$ cat src/rtl/cpu_pkg.sv
// ---------------------------------------------------------------------------
// cpu_pkg
// Shared definitions for the CPU sequencer: FSM state encoding, instruction
// class codes, stack sub-op codes and stack-pointer control encodings.
// No ports; imported by cpu_sequencer and depthcounter.
// ---------------------------------------------------------------------------
package cpu_pkg;

    // Sequencer states
    typedef enum logic [2:0] {
        ST_FETCH = 3'd0,
        ST_EXEC  = 3'd1,
        ST_WB    = 3'd2,
        ST_HALT  = 3'd3,
        ST_FAULT = 3'd4
    } state_e;

    // Instruction class, IR[0:1]
    localparam logic [1:0] CLS_LIT = 2'b00;
    localparam logic [1:0] CLS_ALU = 2'b01;
    localparam logic [1:0] CLS_JMP = 2'b10;
    localparam logic [1:0] CLS_STK = 2'b11;

    // Stack sub-op, IR[2:4]
    localparam logic [2:0] STK_POP   = 3'b000;
    localparam logic [2:0] STK_DROP  = 3'b001;
    localparam logic [2:0] STK_PUSHR = 3'b010;
    localparam logic [2:0] STK_HALT  = 3'b011;

    // Stack pointer control {select, inc, dec}
    localparam logic [2:0] SP_NONE = 3'b000;
    localparam logic [2:0] SP_INC  = 3'b010;
    localparam logic [2:0] SP_DEC  = 3'b001;

    // True when a stack sub-op moves the stack pointer downwards
    function automatic logic isStackPop(input logic [2:0] stkOp);
        return (stkOp == STK_POP) || (stkOp == STK_DROP);
    endfunction

endpackage

$ cat src/rtl/cpu_sequencer_depthcounter.sv
// ---------------------------------------------------------------------------
// depthcounter
// Tracks the memory stack occupancy and flags overflow/underflow.
// Ports:
//   i_clock, i_reset_n : clock, async active-low reset
//   i_push, i_pop      : requested stack movement this cycle (one-hot or none)
//   o_depth            : current occupancy
//   o_fault            : combinational; the requested movement is illegal.
//                        The counter holds its value when this is set.
// ---------------------------------------------------------------------------
module depthcounter #(
    parameter int  STACK_DEPTH = 16,
    localparam int DW          = $clog2(STACK_DEPTH + 1)
) (
    input  logic          i_clock,
    input  logic          i_reset_n,
    input  logic          i_push,
    input  logic          i_pop,
    output logic [DW-1:0] o_depth,
    output logic          o_fault
);

    localparam logic [DW-1:0] DEPTH_FULL = DW'(STACK_DEPTH);
    localparam logic [DW-1:0] DEPTH_ZERO = DW'(0);
    localparam logic [DW-1:0] DEPTH_ONE  = DW'(1);

    logic [DW-1:0] depth_r;

    assign o_fault = (i_push && (depth_r == DEPTH_FULL)) ||
                     (i_pop  && (depth_r == DEPTH_ZERO));
    assign o_depth = depth_r;

    // Occupancy register: moves only on a legal push or pop
    always_ff @(posedge i_clock or negedge i_reset_n) begin
        if (!i_reset_n) begin
            depth_r <= DEPTH_ZERO;
        end else if (o_fault) begin
            depth_r <= depth_r;
        end else if (i_push) begin
            depth_r <= depth_r + DEPTH_ONE;
        end else if (i_pop) begin
            depth_r <= depth_r - DEPTH_ONE;
        end else begin
            depth_r <= depth_r;
        end
    end

endmodule

$ cat src/rtl/cpu_sequencer.sv
// ---------------------------------------------------------------------------
// cpu_sequencer
// Fetch/execute/writeback control sequencer for an 18-bit stack CPU.
// Ports:
//   i_clock, i_reset_n : clock, async active-low reset
//   i_run              : fetch enable, only sampled in FETCH
//   i_instruction      : program ROM word, bits [0:17]
//   i_cond             : jump-assist condition, selects IP source on JMP
//   o_* strobes        : datapath controls, combinational from state/IR/depth
//   o_halted, o_fault  : sticky status (until reset)
//   o_depth            : current stack occupancy
// ---------------------------------------------------------------------------
module cpu_sequencer #(
    parameter int STACK_DEPTH = 16
) (
    input  logic                             i_clock,
    input  logic                             i_reset_n,
    input  logic                             i_run,
    input  logic [0:17]                      i_instruction,
    input  logic                             i_cond,
    output logic                             o_ipWrite,
    output logic                             o_ipSel,
    output logic                             o_RWCtrl,
    output logic                             o_RSCtrl,
    output logic                             o_TWCtrl,
    output logic                             o_TIn,
    output logic                             o_stkAddrSel,
    output logic                             o_stkWCtrl,
    output logic                             o_stkSCtrl,
    output logic                             o_carryWCtrl,
    output logic                             o_instrTypeCtrl,
    output logic [4:0]                       o_instrOP,
    output logic [2:0]                       o_spCtrl,
    output logic [1:0]                       o_jSelCtrl,
    output logic [5:0]                       o_jCtrl,
    output logic                             o_halted,
    output logic                             o_fault,
    output logic [$clog2(STACK_DEPTH+1)-1:0] o_depth
);

    import cpu_pkg::*;

    state_e      state_r;
    state_e      nextState_s;
    logic [0:17] ir_r;
    logic [1:0]  irClass_s;
    logic [2:0]  stkOp_s;
    logic        pushReq_s;
    logic        popReq_s;
    logic        stackFault_s;
    logic        unusedIrBits_s;

    assign irClass_s = ir_r[0:1];
    assign stkOp_s   = ir_r[2:4];
    // Literal payload bits travel on the datapath, not through the sequencer
    assign unusedIrBits_s = ^ir_r[10:17];

    // State and instruction register; IR only loads on an accepted fetch
    always_ff @(posedge i_clock or negedge i_reset_n) begin
        if (!i_reset_n) begin
            state_r <= ST_FETCH;
            ir_r    <= 18'd0;
        end else begin
            state_r <= nextState_s;
            if ((state_r == ST_FETCH) && i_run) begin
                ir_r <= i_instruction;
            end else begin
                ir_r <= ir_r;
            end
        end
    end

    // Stack movement requests, kept apart from the strobe decode so the
    // fault flag coming back from the counter forms no combinational loop
    always_comb begin
        pushReq_s = 1'b0;
        popReq_s  = 1'b0;
        case (state_r)
            ST_EXEC: begin
                if (irClass_s == CLS_STK) begin
                    pushReq_s = (stkOp_s == STK_PUSHR);
                    popReq_s  = isStackPop(stkOp_s);
                end else begin
                    pushReq_s = 1'b0;
                    popReq_s  = 1'b0;
                end
            end
            ST_WB: begin
                // WB is only reached by an ALU op that pushes R
                pushReq_s = 1'b1;
            end
            default: begin
                pushReq_s = 1'b0;
                popReq_s  = 1'b0;
            end
        endcase
    end

    depthcounter #(
        .STACK_DEPTH (STACK_DEPTH)
    ) uDepthCounter (
        .i_clock   (i_clock),
        .i_reset_n (i_reset_n),
        .i_push    (pushReq_s),
        .i_pop     (popReq_s),
        .o_depth   (o_depth),
        .o_fault   (stackFault_s)
    );

    // Next-state and strobe decode; a stack fault suppresses every strobe
    always_comb begin
        nextState_s     = state_r;
        o_ipWrite       = 1'b0;
        o_ipSel         = 1'b0;
        o_RWCtrl        = 1'b0;
        o_RSCtrl        = 1'b0;
        o_TWCtrl        = 1'b0;
        o_TIn           = 1'b0;
        o_stkAddrSel    = 1'b0;
        o_stkWCtrl      = 1'b0;
        o_stkSCtrl      = 1'b0;
        o_carryWCtrl    = 1'b0;
        o_instrTypeCtrl = 1'b0;
        o_instrOP       = 5'd0;
        o_spCtrl        = SP_NONE;
        o_jSelCtrl      = 2'd0;
        o_jCtrl         = 6'd0;
        o_halted        = 1'b0;
        o_fault         = 1'b0;

        case (state_r)
            ST_FETCH: begin
                if (i_run) begin
                    nextState_s = ST_EXEC;
                end else begin
                    nextState_s = ST_FETCH;
                end
            end

            ST_EXEC: begin
                case (irClass_s)
                    CLS_LIT: begin
                        o_TIn       = 1'b0;
                        o_TWCtrl    = 1'b1;
                        o_ipWrite   = 1'b1;
                        o_ipSel     = 1'b0;
                        nextState_s = ST_FETCH;
                    end
                    CLS_ALU: begin
                        o_instrTypeCtrl = 1'b0;
                        o_instrOP       = ir_r[2:6];
                        o_RWCtrl        = 1'b1;
                        o_carryWCtrl    = ir_r[7];
                        if (ir_r[8]) begin
                            nextState_s = ST_WB;
                        end else begin
                            o_ipWrite   = 1'b1;
                            nextState_s = ST_FETCH;
                        end
                    end
                    CLS_JMP: begin
                        // Taken jump (i_cond=1) loads IP from T
                        o_jCtrl     = ir_r[2:7];
                        o_jSelCtrl  = ir_r[8:9];
                        o_ipSel     = i_cond;
                        o_ipWrite   = 1'b1;
                        nextState_s = ST_FETCH;
                    end
                    CLS_STK: begin
                        if (stackFault_s) begin
                            nextState_s = ST_FAULT;
                        end else begin
                            case (stkOp_s)
                                STK_POP: begin
                                    o_stkSCtrl  = 1'b1;
                                    o_TIn       = 1'b1;
                                    o_TWCtrl    = 1'b1;
                                    o_spCtrl    = SP_DEC;
                                    o_ipWrite   = 1'b1;
                                    nextState_s = ST_FETCH;
                                end
                                STK_DROP: begin
                                    o_spCtrl    = SP_DEC;
                                    o_ipWrite   = 1'b1;
                                    nextState_s = ST_FETCH;
                                end
                                STK_PUSHR: begin
                                    o_RSCtrl    = 1'b1;
                                    o_stkWCtrl  = 1'b1;
                                    o_spCtrl    = SP_INC;
                                    o_ipWrite   = 1'b1;
                                    nextState_s = ST_FETCH;
                                end
                                STK_HALT: begin
                                    nextState_s = ST_HALT;
                                end
                                default: begin
                                    o_ipWrite   = 1'b1;
                                    nextState_s = ST_FETCH;
                                end
                            endcase
                        end
                    end
                    default: begin
                        nextState_s = ST_FETCH;
                    end
                endcase
            end

            ST_WB: begin
                if (stackFault_s) begin
                    nextState_s = ST_FAULT;
                end else begin
                    o_RSCtrl    = 1'b1;
                    o_stkWCtrl  = 1'b1;
                    o_spCtrl    = SP_INC;
                    o_ipWrite   = 1'b1;
                    nextState_s = ST_FETCH;
                end
            end

            ST_HALT: begin
                o_halted    = 1'b1;
                nextState_s = ST_HALT;
            end

            ST_FAULT: begin
                o_fault     = 1'b1;
                nextState_s = ST_FAULT;
            end

            default: begin
                nextState_s = ST_FETCH;
            end
        endcase
    end

endmodule

$ cat config.mk
export PLATFORM = ihp-sg13g2
export DESIGN_NAME = cpu_sequencer
export DESIGN_NICKNAME = d
export VERILOG_FILES = /design/src/rtl/cpu_pkg.sv /design/src/rtl/cpu_sequencer_depthcounter.sv /design/src/rtl/cpu_sequencer.sv
export SDC_FILE = /design/constraint.sdc
export NUM_CORES = 1
export LEC_CHECK = 0
export ABC_CLOCK_PERIOD_IN_PS = 1200
export BUFFER_PORTS_ARGS = -buffer_cell sg13g2_buf_4
export CAP_MARGIN = 5
export CORE_ASPECT_RATIO = 1.25
export CORE_MARGIN = 25
export CORE_UTILIZATION = 38
export CTS_CLUSTER_SIZE = 7
export DETAILED_ROUTE_END_ITERATION = 6
export PLACE_DENSITY = 0.63
export SYNTH_ARGS = -nofsm -noshare
export SYNTH_HDL_FRONTEND = slang
export SYNTH_SLANG_ARGS = --single-unit
$ cat constraint.sdc
create_clock -name i_clock -period 1.2 [get_ports i_clock]
set_input_delay 0.24 -clock i_clock [delete_from_list [all_inputs] [get_ports i_clock]]
set_output_delay 0.24 -clock i_clock [all_outputs]
set_load 0.02 [all_outputs]
# ---- Word level (Yosys, flattened, before mapping)
# Cells that the tools add are included.
dict set report op_classes {
  addsub 2
  n_eq_ne 11
  bitwise_logic 1
  n_mux 48
  reduce_logical 13
}
# op n
set ops {}
lappend ops {{two-way mux 1 bit} 24}
lappend ops {{two-way mux 5 bit} 4}
lappend ops {{case mux 3 bit (5 select lines)} 1}
lappend ops {{two-way mux 2 bit} 7}
lappend ops {{== test 3 x 2 -> 1 bit, second input constant} 4}
lappend ops {{two-way mux 6 bit} 2}
lappend ops {{case mux 3 bit (3 select lines)} 1}
lappend ops {{case mux 1 bit (2 select lines)} 4}
lappend ops {{case mux 2 bit (2 select lines)} 2}
lappend ops {{== test 3 x 1 -> 1 bit, second input constant} 2}
lappend ops {{logical NOT 3 bit} 2}
lappend ops {{two-way mux 3 bit} 2}
lappend ops {{adder 5 x 1 -> 5 bit, second input constant} 1}
lappend ops {{== test 5 bit, second input constant} 1}
lappend ops {{logical NOT 5 bit} 1}
lappend ops {{subtractor 5 x 1 -> 5 bit, second input constant} 1}
lappend ops {{== test 2 bit, second input constant} 2}
lappend ops {{OR reduction 2 bit} 2}
lappend ops {{== test 3 bit, second input constant} 1}
lappend ops {{logical AND 1 bit} 3}
lappend ops {{case mux 1 bit (3 select lines)} 1}
lappend ops {{== test 2 x 1 -> 1 bit, second input constant} 1}
lappend ops {{logical NOT 2 bit} 1}
lappend ops {{logical OR 1 bit} 2}
lappend ops {{3 further kinds} 3}
dict set report word_totals {
  input_bits 22
  out_inout_bits 34
  elab_cells 78
  register_bits 26
}

# ---- Longest topological paths before layout
# Gate-level depths: netlist (run 1).
dict set report depth {
  ltp_word 9
  depth_mapped 8
  mapped_depth_nobuf 5
}

# ---- Cells and area by module
# A second synthesis (run 1) with hierarchy kept.
dict set report hier_totals {
  cells_unflattened 137
  area_unflattened_um2 2122.7
}
# module instances seq_area_each_um2 area_per_inst_um2 cells_each
set modules_own_cells {}
lappend modules_own_cells {cpu_sequencer 1 636.9 1435.2 92}
lappend modules_own_cells {depthcounter 1 244.9 687.6 45}

# ---- Worst setup path after synthesis (run 1)
# No wires, ideal clock.
dict set report synth_path {
  kind {register to output}
  start {register uDepthCounter.depth_r[4], in the netlist uDepthCounter.o_depth[4]}
  end {output o_spCtrl[1]}
  path_buffers 2
  slack_ps -149
  t_arrival_ps 1109
  required_ps 960
  path_stages_with_launch 8
  path_cell_list {dfrbpq_1 -> buf_4 -> nand2b_1 -> nor4_1 -> a21o_1 -> a21o_1 -> a22oi_1 -> buf_1}
}
dict set report synth_between {
  elab_chain_len 6
  elab_cells_between_ends 9
  cone_classes {1 x eq/ne; 4 x mux; 4 x reduce/logical}
}
# element line_no
set synth_lines {}
lappend synth_lines {{start, declared} cpu_sequencer_depthcounter.sv:27} ;# logic [DW-1:0] depth_r;
lappend synth_lines {{start signal, assigned} cpu_sequencer_depthcounter.sv:38} ;# depth_r <= depth_r;
lappend synth_lines {{start signal, assigned} cpu_sequencer_depthcounter.sv:40} ;# depth_r <= depth_r + DEPTH_ONE;
lappend synth_lines {{start signal, assigned} cpu_sequencer_depthcounter.sv:42} ;# depth_r <= depth_r - DEPTH_ONE;
lappend synth_lines {{== test 5 bit or logical NOT 5 bit (tied branches)} {cpu_sequencer_depthcounter.sv:29, cpu_sequencer_depthcounter.sv:30}}
lappend synth_lines {{logical AND 1 bit, on equally long branches} {cpu_sequencer_depthcounter.sv:29, cpu_sequencer_depthcounter.sv:30}}
lappend synth_lines {{logical OR 1 bit (*)} cpu_sequencer_depthcounter.sv:29} ;# assign o_fault = (i_push && (depth_r == DEPTH_FULL)) ||
lappend synth_lines {{two-way mux 2 bit} cpu_sequencer.sv:170} ;# if (stackFault_s) begin
lappend synth_lines {{two-way mux 2 bit} cpu_sequencer.sv:141} ;# case (irClass_s)
lappend synth_lines {{case mux 2 bit (2 select lines) (*)} cpu_sequencer.sv:131} ;# case (state_r)
lappend synth_lines {{end, declared} cpu_sequencer.sv:33} ;# output logic [2:0] o_spCtrl,
# Every way passes the cells marked *; elsewhere a longest branch is shown, timed or not.

# ---- Final worst setup path (run 1)
dict set report layout_path {
  start {register ir_r[2] (netlist name)}
  end {output o_stkWCtrl}
}
dict set report layout_between {
  elab_chain_len 9
  elab_cells_between_ends 16
  cone_classes {2 x eq/ne; 9 x mux; 5 x reduce/logical}
}
# element line_no
set layout_lines {}
lappend layout_lines {{start, declared} cpu_sequencer.sv:45} ;# logic [0:17] ir_r;
lappend layout_lines {{start signal, assigned} cpu_sequencer.sv:66} ;# ir_r <= i_instruction;
lappend layout_lines {{start signal, assigned} cpu_sequencer.sv:68} ;# ir_r <= ir_r;
lappend layout_lines {{== test 3 x 1 -> 1 bit or logical NOT 3 bit (tied branches)} cpu_pkg.sv:37} ;# return (stkOp == STK_POP) || (stkOp == STK_DROP);
lappend layout_lines {{logical OR 1 bit} cpu_pkg.sv:37}
lappend layout_lines {{two-way mux 1 bit} cpu_sequencer.sv:80} ;# if (irClass_s == CLS_STK) begin
lappend layout_lines {{two-way mux 1 bit} cpu_sequencer.sv:78} ;# case (state_r)
lappend layout_lines {{logical AND 1 bit} cpu_sequencer_depthcounter.sv:30} ;# (i_pop && (depth_r == DEPTH_ZERO));
lappend layout_lines {{logical OR 1 bit} cpu_sequencer_depthcounter.sv:29}
lappend layout_lines {{two-way mux 1 bit} cpu_sequencer.sv:170}
lappend layout_lines {{two-way mux 1 bit} cpu_sequencer.sv:141}
lappend layout_lines {{case mux 1 bit (2 select lines) (*)} cpu_sequencer.sv:131}
lappend layout_lines {{end, declared} cpu_sequencer.sv:28} ;# output logic o_stkWCtrl,
# Marks and branches as above.

==> flow_summary.toml, run 1 <==
[finish]
fillers = 303
final_core_util_pct = 61.6
multi_input_area_um2 = 1180
nNetsFinal = 255
drive_gt1_share_pct = 34.6
layout.cells.non_filler = 234
regArea_um2 = 891
area_growth_syn_to_layout_pct = 57.7
diodes = 0
post-route-cell-area_um2 = 3440

[critical_path]
critPathMaxFanout = 3
r2r-start = "ir_r[2]$_DFFE_PN0P_"
cp-start-kind = "flop"
reg2regPathDepth = 7
required_ns = 0.96
r2r_slack_ns = -0.10
path_class = "reg2out"
r2r-end = "uDepthCounter.o_depth[4]$_DFFE_PN0P_"
cp.arrival_ns = 1.25
cp-end-kind = "primary output"

[worst_hold_path]
hold_path.class = "in2async"

[sta]
drv_fanout = 0
skew_ns = 0.00129
worst_pin_slew_ns = 0.247
hold_slack_ns = 0.231
hold_viol = 0
layout_min_cycle_time_ns = 1.49
fin_ws_ns = -0.287
rsz0062_at_grt = "true"
setup_viol = 29
slew-limit-headroom_pct = 90.1
slew_violations = 0
clock.fmax_ghz = 0.673
post-route-period-util_pct = 124

[clock_network]
cts_buffers = 5
cts_hold_buffers = 0
cts_htree_levels = 2
cts_tree = "built"
clockRootBuffer = "buf_4"
clk_path_buf_depth = 2
cts_num_sinks = 18
clkLatencyLatePin_ns = 0.19
clkTransAtPathRegs_ns = 0.04

[synth]
synth_area_leader_cell = "dfrbpq_1"
ys_seq_area_share_pct = 40.4
yosys.area.top_type_share_pct = 40.4
syn_area_per_cell_um2 = 15.8
ys_types = 30
netlist_instances = 138
yosys_warnings = 1
synthTopCellsByArea = "dfrbpq_1, mux2_1, and2_1, a221oi_1, o21ai_1"
synthesis.area_um2 = 2180
synth_commonest_cells = "and2_1, dfrbpq_1, mux2_1"
synth.most_common_cell = "and2_1"
ys_seq_elements = 18
synthFlopType = "dfrbpq_1"

[power]
leakage_uw = 0.162
ir_drop_uv = 10200
power.density_nw_per_um2 = 1060
design_power_total_uw = 3650

[grt]
grt_max_degree = 9
grtUsageTotal_pct = 4.93
globalRoute.totalOverflow = 0
grt_pass1_vias = 1280
grt_pass1_wl_um = 8500
antenna_found_initial = 0

[status]
outcome = "finished, violations left"
violations = "setup timing"

[place]
io_buffers = 44
place_area_um2 = 3060
place_hpwl_um = 4640
dp_cells = 214
place.gp.congestion = 0.527

[floorplan]
boundaryPins = 56
dieArea_um2 = 15900
num_rows = 22
die_h_um = 135
start_util_pct = 39.0
die_w_um = 118
tapCellCount = 0
core-area_um2 = 5590

[detailed_routing]
vias = 1301
drt_iter0_markers = 79
detail_route.drc_violations = 0
drt_pre_antenna_iters = 4
antenna_left = 0
totalWireLength_um = 5840
viasPerCell = 5.56
wl_per_cell_um = 24.9

[run]
maxCapViolCount = 0
[power breakdown]
part	switching (µW)	internal [µW]
logic	913	1040
clock network	144	167
registers	167	1220
total	1220	2430
[timing repair]
action / CTS / global route
setup buffers: 10 / 4
pin swaps: 14 / 10
resized for setup: 6 / 23
hold endpoints to repair: 0 / 0
setup endpoints to repair: 28 / 30
[layer usage]
metal / routed length, µm / vias up / global-route usage, %
Metal1: - / 678 / -
Metal2: 3290 / 589 / 13.3
Metal3: 2380 / 34 / 7.24
Metal4: 171 / 0 / 0
Metal5: 0 / - / 0
[state kept, by name (all words and copies together) (netlist names)]
signal and count:
state_r 3, ir_r 10, uDepthCounter.o_depth 5
[critical path: stages (launching register included)]
cell,delay [ns]
dfrbpq_1,0.19
nand3b_1,0.19
nor4_2,0.22
a21o_1,0.14
a21o_1,0.09
a22oi_1,0.11
buf_4,0.12
[stage by stage]
step           TNS [ns]  worst slack (ns)
2_1_floorplan    -0.248            -0.108
3_3_place_gp    -0.0944           -0.0257
3_5_place_dp     -0.338           -0.0608
4_1_cts           -4.50            -0.232
5_1_grt           -6.55            -0.393
6_report          -3.93            -0.287
[cells by family after synthesis]
group	count (synthesis)	synth area share [%]
AND/OR/NAND/NOR	65	29.1
AO/OA/AOI/OAI	20	10.4
multiplexers	10	8.32
flip-flops	18	40.4
XOR/XNOR	5	3.33
other	1	0.333
buffers and inverters	19	8.07
[worst max-delay path by stage]
| stage | startpoint | end | slack [ns] | depth (start not counted) |
|---|---|---|---|---|
| after floorplan | state_r[0]$_DFF_PN0_ | o_spCtrl[1] | -0.11 | 8 |
| after detailed placement | state_r[0]$_DFF_PN0_ | o_stkWCtrl | -0.06 | 7 |
| after global placement | state_r[1]$_DFF_PN0_ | uDepthCounter.o_depth[4]$_DFFE_PN0P_ | -0.03 | 7 |
| after CTS | state_r[1]$_DFF_PN0_ | o_ipWrite | -0.23 | 7 |
| after global routing | ir_r[0]$_DFFE_PN0P_ | o_stkWCtrl | -0.39 | 6 |
| final | ir_r[2]$_DFFE_PN0P_ | o_stkWCtrl | -0.29 | 6 |
[cell type report]
| cell class | count | area share [%] |
|---|---|---|
| Inverter | 6 | 1.48 |
| Timing Repair Buffer | 99 | 35.2 |
| Sequential cell | 18 | 25.9 |
| Multi-Input combinational cell | 100 | 34.2 |
| Tie cell | 3 | 0.633 |
| Clock buffer | 6 | 2.32 |
| Clock inverter | 2 | 0.316 |
[layout by cell type, fill, tap and decap left out, drive strengths merged]
cell type	count
inv	8
nand4	2
nor2	6
a221oi	6
xor2	5
nand3	5
and2	19
nand3b	3
nor4	5
a22oi	1
a21o	3
nor3	4
dfrbpq	18
nor2b	6
nand2b	5
and3	1
o21ai	8
a21oi	2
nand2	6
buf	105
or4	2
tielo	3
mux2	10
or2	1
Power figures use the tool's default switching activity.
==> run 2: changes to the inputs <==
Settings changed: ABC_AREA set to 1, PLACE_DENSITY 0.63 to 0.65, SETUP_SLACK_MARGIN set to 0.1.
==> flow_summary.toml, run 2 <==
[finish]
final_common_cell = "buf_4"
diodes = 0
final_core_util_pct = 66.1
drive_gt1_share_pct = 39.0
final_cell_mix = "buf_4, buf_1, inv_1"
nNetsFinal = 258
largest-register = "ir_r"
post-route-cell-area_um2 = 3190
largest_reg_flops = 10
area_growth_syn_to_layout_pct = 62.0

[clock_network]
clkTransAtPathRegs_ns = 0.04
cts_buffers = 5
cts_tree = "built"
clockRootBuffer = "buf_4"
clk_path_buf_depth = 2
cts_num_sinks = 18
cts_hold_buffers = 0
cts_htree_levels = 2
clkLatencyLatePin_ns = 0.19

[floorplan]
num_rows = 20
dieArea_um2 = 14900
tapCellCount = 0
boundaryPins = 56
die_w_um = 114
die_h_um = 130
core-area_um2 = 4830
start_util_pct = 40.8

[critical_path]
path_delay_family = "simple AND/OR/NAND/NOR gates"
cp-start-kind = "flop"
crit_slowest_cell = "dfrbpq_2"
cp-end-kind = "primary output"
cp.arrival_ns = 1.22
critPathMaxFanout = 4
crit_buf_inv = 3
path_cells = "nor2_2, nand2_2, nor2_2, nand3_1, o21ai_1, and2_2, buf_2, buf_8, nor2_2, buf_4"
path_class = "reg2out"
required_ns = 0.96
crit_path_max_incr_delay_ns = 0.19
cpMostUsedCell = "nor2_2"

[place]
place_area_um2 = 2830
place.gp.congestion = 0.544
io_buffers = 44
place_hpwl_um = 4150

[sta]
setup_viol = 23
slew-limit-headroom_pct = 91.2
fin_ws_ns = -0.263
hold_viol = 0
drv_fanout = 0
skew_ns = 0.00320
worst_pin_slew_ns = 0.220
layout_min_cycle_time_ns = 1.46
rsz0062_at_grt = "true"
post-route-period-util_pct = 122
clock.fmax_ghz = 0.683
slew_violations = 0

[grt]
grt_use_metal2_pct = 12.0
gr-max-usage-layer = "Metal2"
globalRoute.totalOverflow = 0
grt_max_degree = 9
grtUsageTotal_pct = 4.89
antenna_found_initial = 0
grt.metal4_usage_pct = 0.152
grt_pass1_vias = 1206
grt_pass1_wl_um = 7890
use_metal3_pct = 7.78

[detailed_routing]
viasPerCell = 5.05
detail_route.drc_violations = 0
vias = 1192
drt_iter0_markers = 61
antenna_left = 0
totalWireLength_um = 5220
wl_per_cell_um = 22.1
drt_pre_antenna_iters = 4

[synth]
synth_commonest_cells = "nor2_1, dfrbpq_1, inv_1, nand2_1, nor3_1"
synth_area_leader_cell = "dfrbpq_1"
yosys.area.top_type_share_pct = 44.8
syn_area_per_cell_um2 = 13.4
yosys_warnings = 1
synthesis.area_um2 = 1970
ys_seq_elements = 18
ys_seq_area_share_pct = 44.8
synth.most_common_cell = "nor2_1"
netlist_instances = 147
synthFlopType = "dfrbpq_1"
synthTopCellsByArea = "dfrbpq_1, nor2_1, nand2_1, nor3_1, a21oi_1"
ys_types = 25

[power]
leakage_uw = 0.128
pwr-share-comb_pct = 52.8
intPower_uw = 2120
seqPwrFrac_pct = 38.1
design_power_total_uw = 3270
switching_share_pct = 35.1
ir_drop_uv = 7710
p_clk_share_pct = 9.1
power.density_nw_per_um2 = 1020
p_switching_uw = 1150

[status]
outcome = "finished, violations left"
violations = "setup timing"

[worst_hold_path]
hold_path.class = "in2reg"

[run]
maxCapViolCount = 0
[run 2: cell count changes after synthesis, sizes merged, moves of 10 or more]
cell / previous run / this run
nand2: 6 / 20
nor3: 4 / 14
nor2: 6 / 23
inv: 6 / 19
and2: 19 / 1
a21oi: 2 / 13
[run 2: through the flow]
stage,TNS [ns],hold slack [ns],cells,worst slack [ns]
finish,-2.87,0.224,236,-0.263
global route,-5.57,0.212,236,-0.398
CTS,-2.49,0.222,230,-0.258
detailed placement,-0.555,0.290,220,-0.0973
global placement,-0.293,0.286,220,-0.0671
floorplan,-0.569,0.269,149,-0.145
[run 2: cells by family after synthesis]
group | synth area share, %
other | 0.369
flip-flops | 44.8
buffers and inverters | 9.40
AND/OR/NAND/NOR | 30.1
multiplexers | 0.922
XOR/XNOR | 4.42
AO/OA/AOI/OAI | 9.95
[run 2: layer usage]
metal,vias up,routed length (µm)
Metal1,652,-
Metal2,510,2810
Metal3,30,2270
Metal4,0,138
Metal5,-,0
[run 2: worst paths after layout]
| path | start | to | slack [ns] | depth (start not counted) |
|---|---|---|---|---|
| worst max-delay path | state_r[1]$_DFF_PN0_ | o_RSCtrl | -0.26 | 10 |
| worst min-delay path | i_instruction[2] | ir_r[2]$_DFFE_PN0P_ | 0.22 | 3 |
| worst max register to register | state_r[1]$_DFF_PN0_ | uDepthCounter.o_depth[4]$_DFFE_PN0P_ | -0.10 | 14 |
| worst min register to register | ir_r[9]$_DFFE_PN0P_ | ir_r[9]$_DFFE_PN0P_ | 0.31 | 2 |
| max in group asynchronous | i_reset_n | state_r[0]$_DFF_PN0_ | 0.65 | 2 |
| min in group asynchronous | i_reset_n | ir_r[4]$_DFFE_PN0P_ | 0.26 | 1 |
[run 2: layout make-up]
cell class / count / area, µm²
multi-input cells: 99 / 1020
tie cells: 3 / 21.8
flip-flops and latches: 18 / 885
repair buffers: 90 / 1070
clock inverters: 2 / 10.9
clock buffers: 5 / 72.6
fillers: 252 / 1640
inverters: 19 / 107
[run 2: worst reg2reg max path, delay by kind of cell (launching register included)]
kind	cells	stage delay (ns)
flip-flops	1	0.19
buffers and inverters	2	0.18
AND/OR/NAND/NOR	11	0.73
XOR/XNOR	1	0.09
[run 2: repair_timing]
item / 4_1_cts / 5_1_grt
hold endpoints to repair: 0 / 0
gates resized for setup: 16 / 24
gates cloned: 0 / 0
pin swaps: 6 / 8
endpoints found under the setup margin: 29 / 32
setup buffers: 3 / 6
[run 2: power by group through the flow]
stage	clock network (µW)	logic (µW)	registers, µW
2_1_floorplan	0	746	1310
3_3_place_gp	0	1410	1250
3_5_place_dp	0	1450	1250
4_1_cts	302	1560	1240
5_1_grt	333	1890	1260
6_report	298	1730	1240
==> run 3: changes to the inputs <==
Settings changed: PLACE_DENSITY 0.65 to 0.8.
==> flow_summary.toml, run 3 (synthesized netlist as in run 2, its figures left out) <==
[clock_network]
cts_num_sinks = 18
cts_buffers = 5
clockRootBuffer = "buf_4"
cts_htree_levels = 2
clkTransAtPathRegs_ns = 0.04
clkLatencyLatePin_ns = 0.19
cts_tree = "built"
clk_path_buf_depth = 2

[sta]
rsz0062_at_grt = "true"
fin_ws_ns = -0.382
post-route-period-util_pct = 132
setup_viol = 25
skew_ns = 0.00436
slew-limit-headroom_pct = 90.2
hold_viol = 0
hold_slack_ns = 0.223
slew_violations = 0
worst_pin_slew_ns = 0.246
clock.fmax_ghz = 0.632
finalSetupTns_ns = -4.36
drv_fanout = 0
layout_min_cycle_time_ns = 1.58

[detailed_routing]
drt_iter0_markers = 107
drt_pre_antenna_iters = 4
detail_route.drc_violations = 0
wl_per_cell_um = 26.3
vias = 1301
totalWireLength_um = 6160
antenna_left = 0
viasPerCell = 5.56

[critical_path]
path_class = "reg2out"
reg2regPathDepth = 14
cp-start-kind = "flop"
path_cells = "nor2_2, nand2_2, nor2_2, nand3_1, o21ai_1, and2_2, nor2_2, o21ai_1, o21ai_1, buf_4"
r2r-end = "uDepthCounter.o_depth[4]$_DFFE_PN0P_"
r2r_slack_ns = -0.21
critPathMaxFanout = 4
r2r-start = "state_r[2]$_DFF_PN0_"
cp.arrival_ns = 1.34
crit_path_max_incr_delay_ns = 0.19
crit_slowest_cell = "dfrbpq_2"
required_ns = 0.96
cp-end-kind = "primary output"

[finish]
final_common_cell = "buf_4"
fillers = 225
multi_input_area_um2 = 1010
area_growth_syn_to_layout_pct = 64.7
diodes = 0
largest-register = "ir_r"
nNetsFinal = 256
drive_gt1_share_pct = 37.6
final_core_util_pct = 67.2
final_cell_mix = "buf_4, buf_1, inv_1"
largest_reg_flops = 10
regArea_um2 = 885

[power]
leakage_uw = 0.131
power.density_nw_per_um2 = 1040
ir_drop_uv = 9220

[grt]
grtUsageTotal_pct = 5.75
antenna_found_initial = 0
grt_pass1_vias = 1218
grt_pass1_wl_um = 9090
grt_max_degree = 9
globalRoute.totalOverflow = 0

[place]
io_buffers = 44
place_hpwl_um = 4370
dp_slack_ns = -0.160
place.gp.congestion = 0.474

[floorplan]
dieArea_um2 = 14900
die_h_um = 130
core-area_um2 = 4830
die_w_um = 114
start_util_pct = 40.8
num_rows = 20
tapCellCount = 0
boundaryPins = 56

[status]
outcome = "finished, violations left"
violations = "setup timing"

[worst_hold_path]
min-delay-start = "i_instruction[9]"
hold_path_end = "ir_r[9]$_DFFE_PN0P_"
holdPathStages = 3
hold_path.class = "in2reg"

[run]
maxCapViolCount = 0
## run 3: cell count changes in the layout (fill, tap and decap cells not counted)
| cell | previous run | this run |
|---|---|---|
| a21oi_1 | 11 | 12 |
| a21oi_2 | 2 | 1 |
| buf_1 | 37 | 35 |
| buf_2 | 4 | 2 |
| buf_4 | 48 | 42 |
| buf_8 | 6 | 14 |
| nand2_1 | 14 | 16 |
| nand2_2 | 6 | 4 |
| nor2b_1 | 1 | 2 |
| nor2b_2 | 1 | 0 |
## run 3: how the worst max path moves through the flow
stage | end | slack [ns] | startpoint | depth (start not counted)
global placement | o_ipWrite | -0.07 | state_r[2]$_DFF_PN0_ | 10
detailed placement | uDepthCounter.o_depth[4]$_DFFE_PN0P_ | -0.16 | state_r[2]$_DFF_PN0_ | 14
finish | o_ipWrite | -0.38 | state_r[2]$_DFF_PN0_ | 10
CTS | o_ipWrite | -0.33 | state_r[2]$_DFF_PN0_ | 12
global route | o_ipWrite | -0.48 | state_r[1]$_DFF_PN0_ | 12
floorplan | o_ipWrite | -0.14 | state_r[1]$_DFF_PN0_ | 10
## run 3: critical path: cells and delay by family (launching register included)
kind                   cells  cell delay (ns)
AND/OR/NAND/NOR            6             0.54
AO/OA/AOI/OAI              3             0.33
flip-flops                 1             0.19
buffers and inverters      1             0.10
## run 3: power by group
group          switching, µW  internal [µW]  total (µW)
logic                    959            832        1790
clock network            143            158         302
registers                103           1170        1270
## run 3: stage by stage
stage / instance area (µm²) / std cells / total power (µW)
finish: 3240 / 234 / 3360
floorplan: 2010 / 149 / 2060
global placement: 2810 / 218 / 2640
detailed placement: 2810 / 218 / 2700
CTS: 3140 / 230 / 3240
global route: 3240 / 234 / 3570
## run 3: what timing repair did
item                       4_1_cts  5_1_grt
setup buffers                    5        4
pin swaps                        4        7
hold buffers                     0        0
setup endpoints to repair       29       36
gates resized for setup         32       11
## run 3: metal layers
layer,wire length [µm],global-route usage (%)
Metal2,3680,17.6
Metal5,5,0
Metal4,528,0.122
Metal3,1940,6.39
## run 3: final cells by class
class | count | area share [%]
Clock inverter | 2 | 0.336
Clock buffer | 5 | 2.24
Tie cell | 3 | 0.672
Multi-Input combinational cell | 99 | 31.0
Sequential cell | 18 | 27.3
Timing Repair Buffer | 88 | 35.1
Inverter | 19 | 3.30
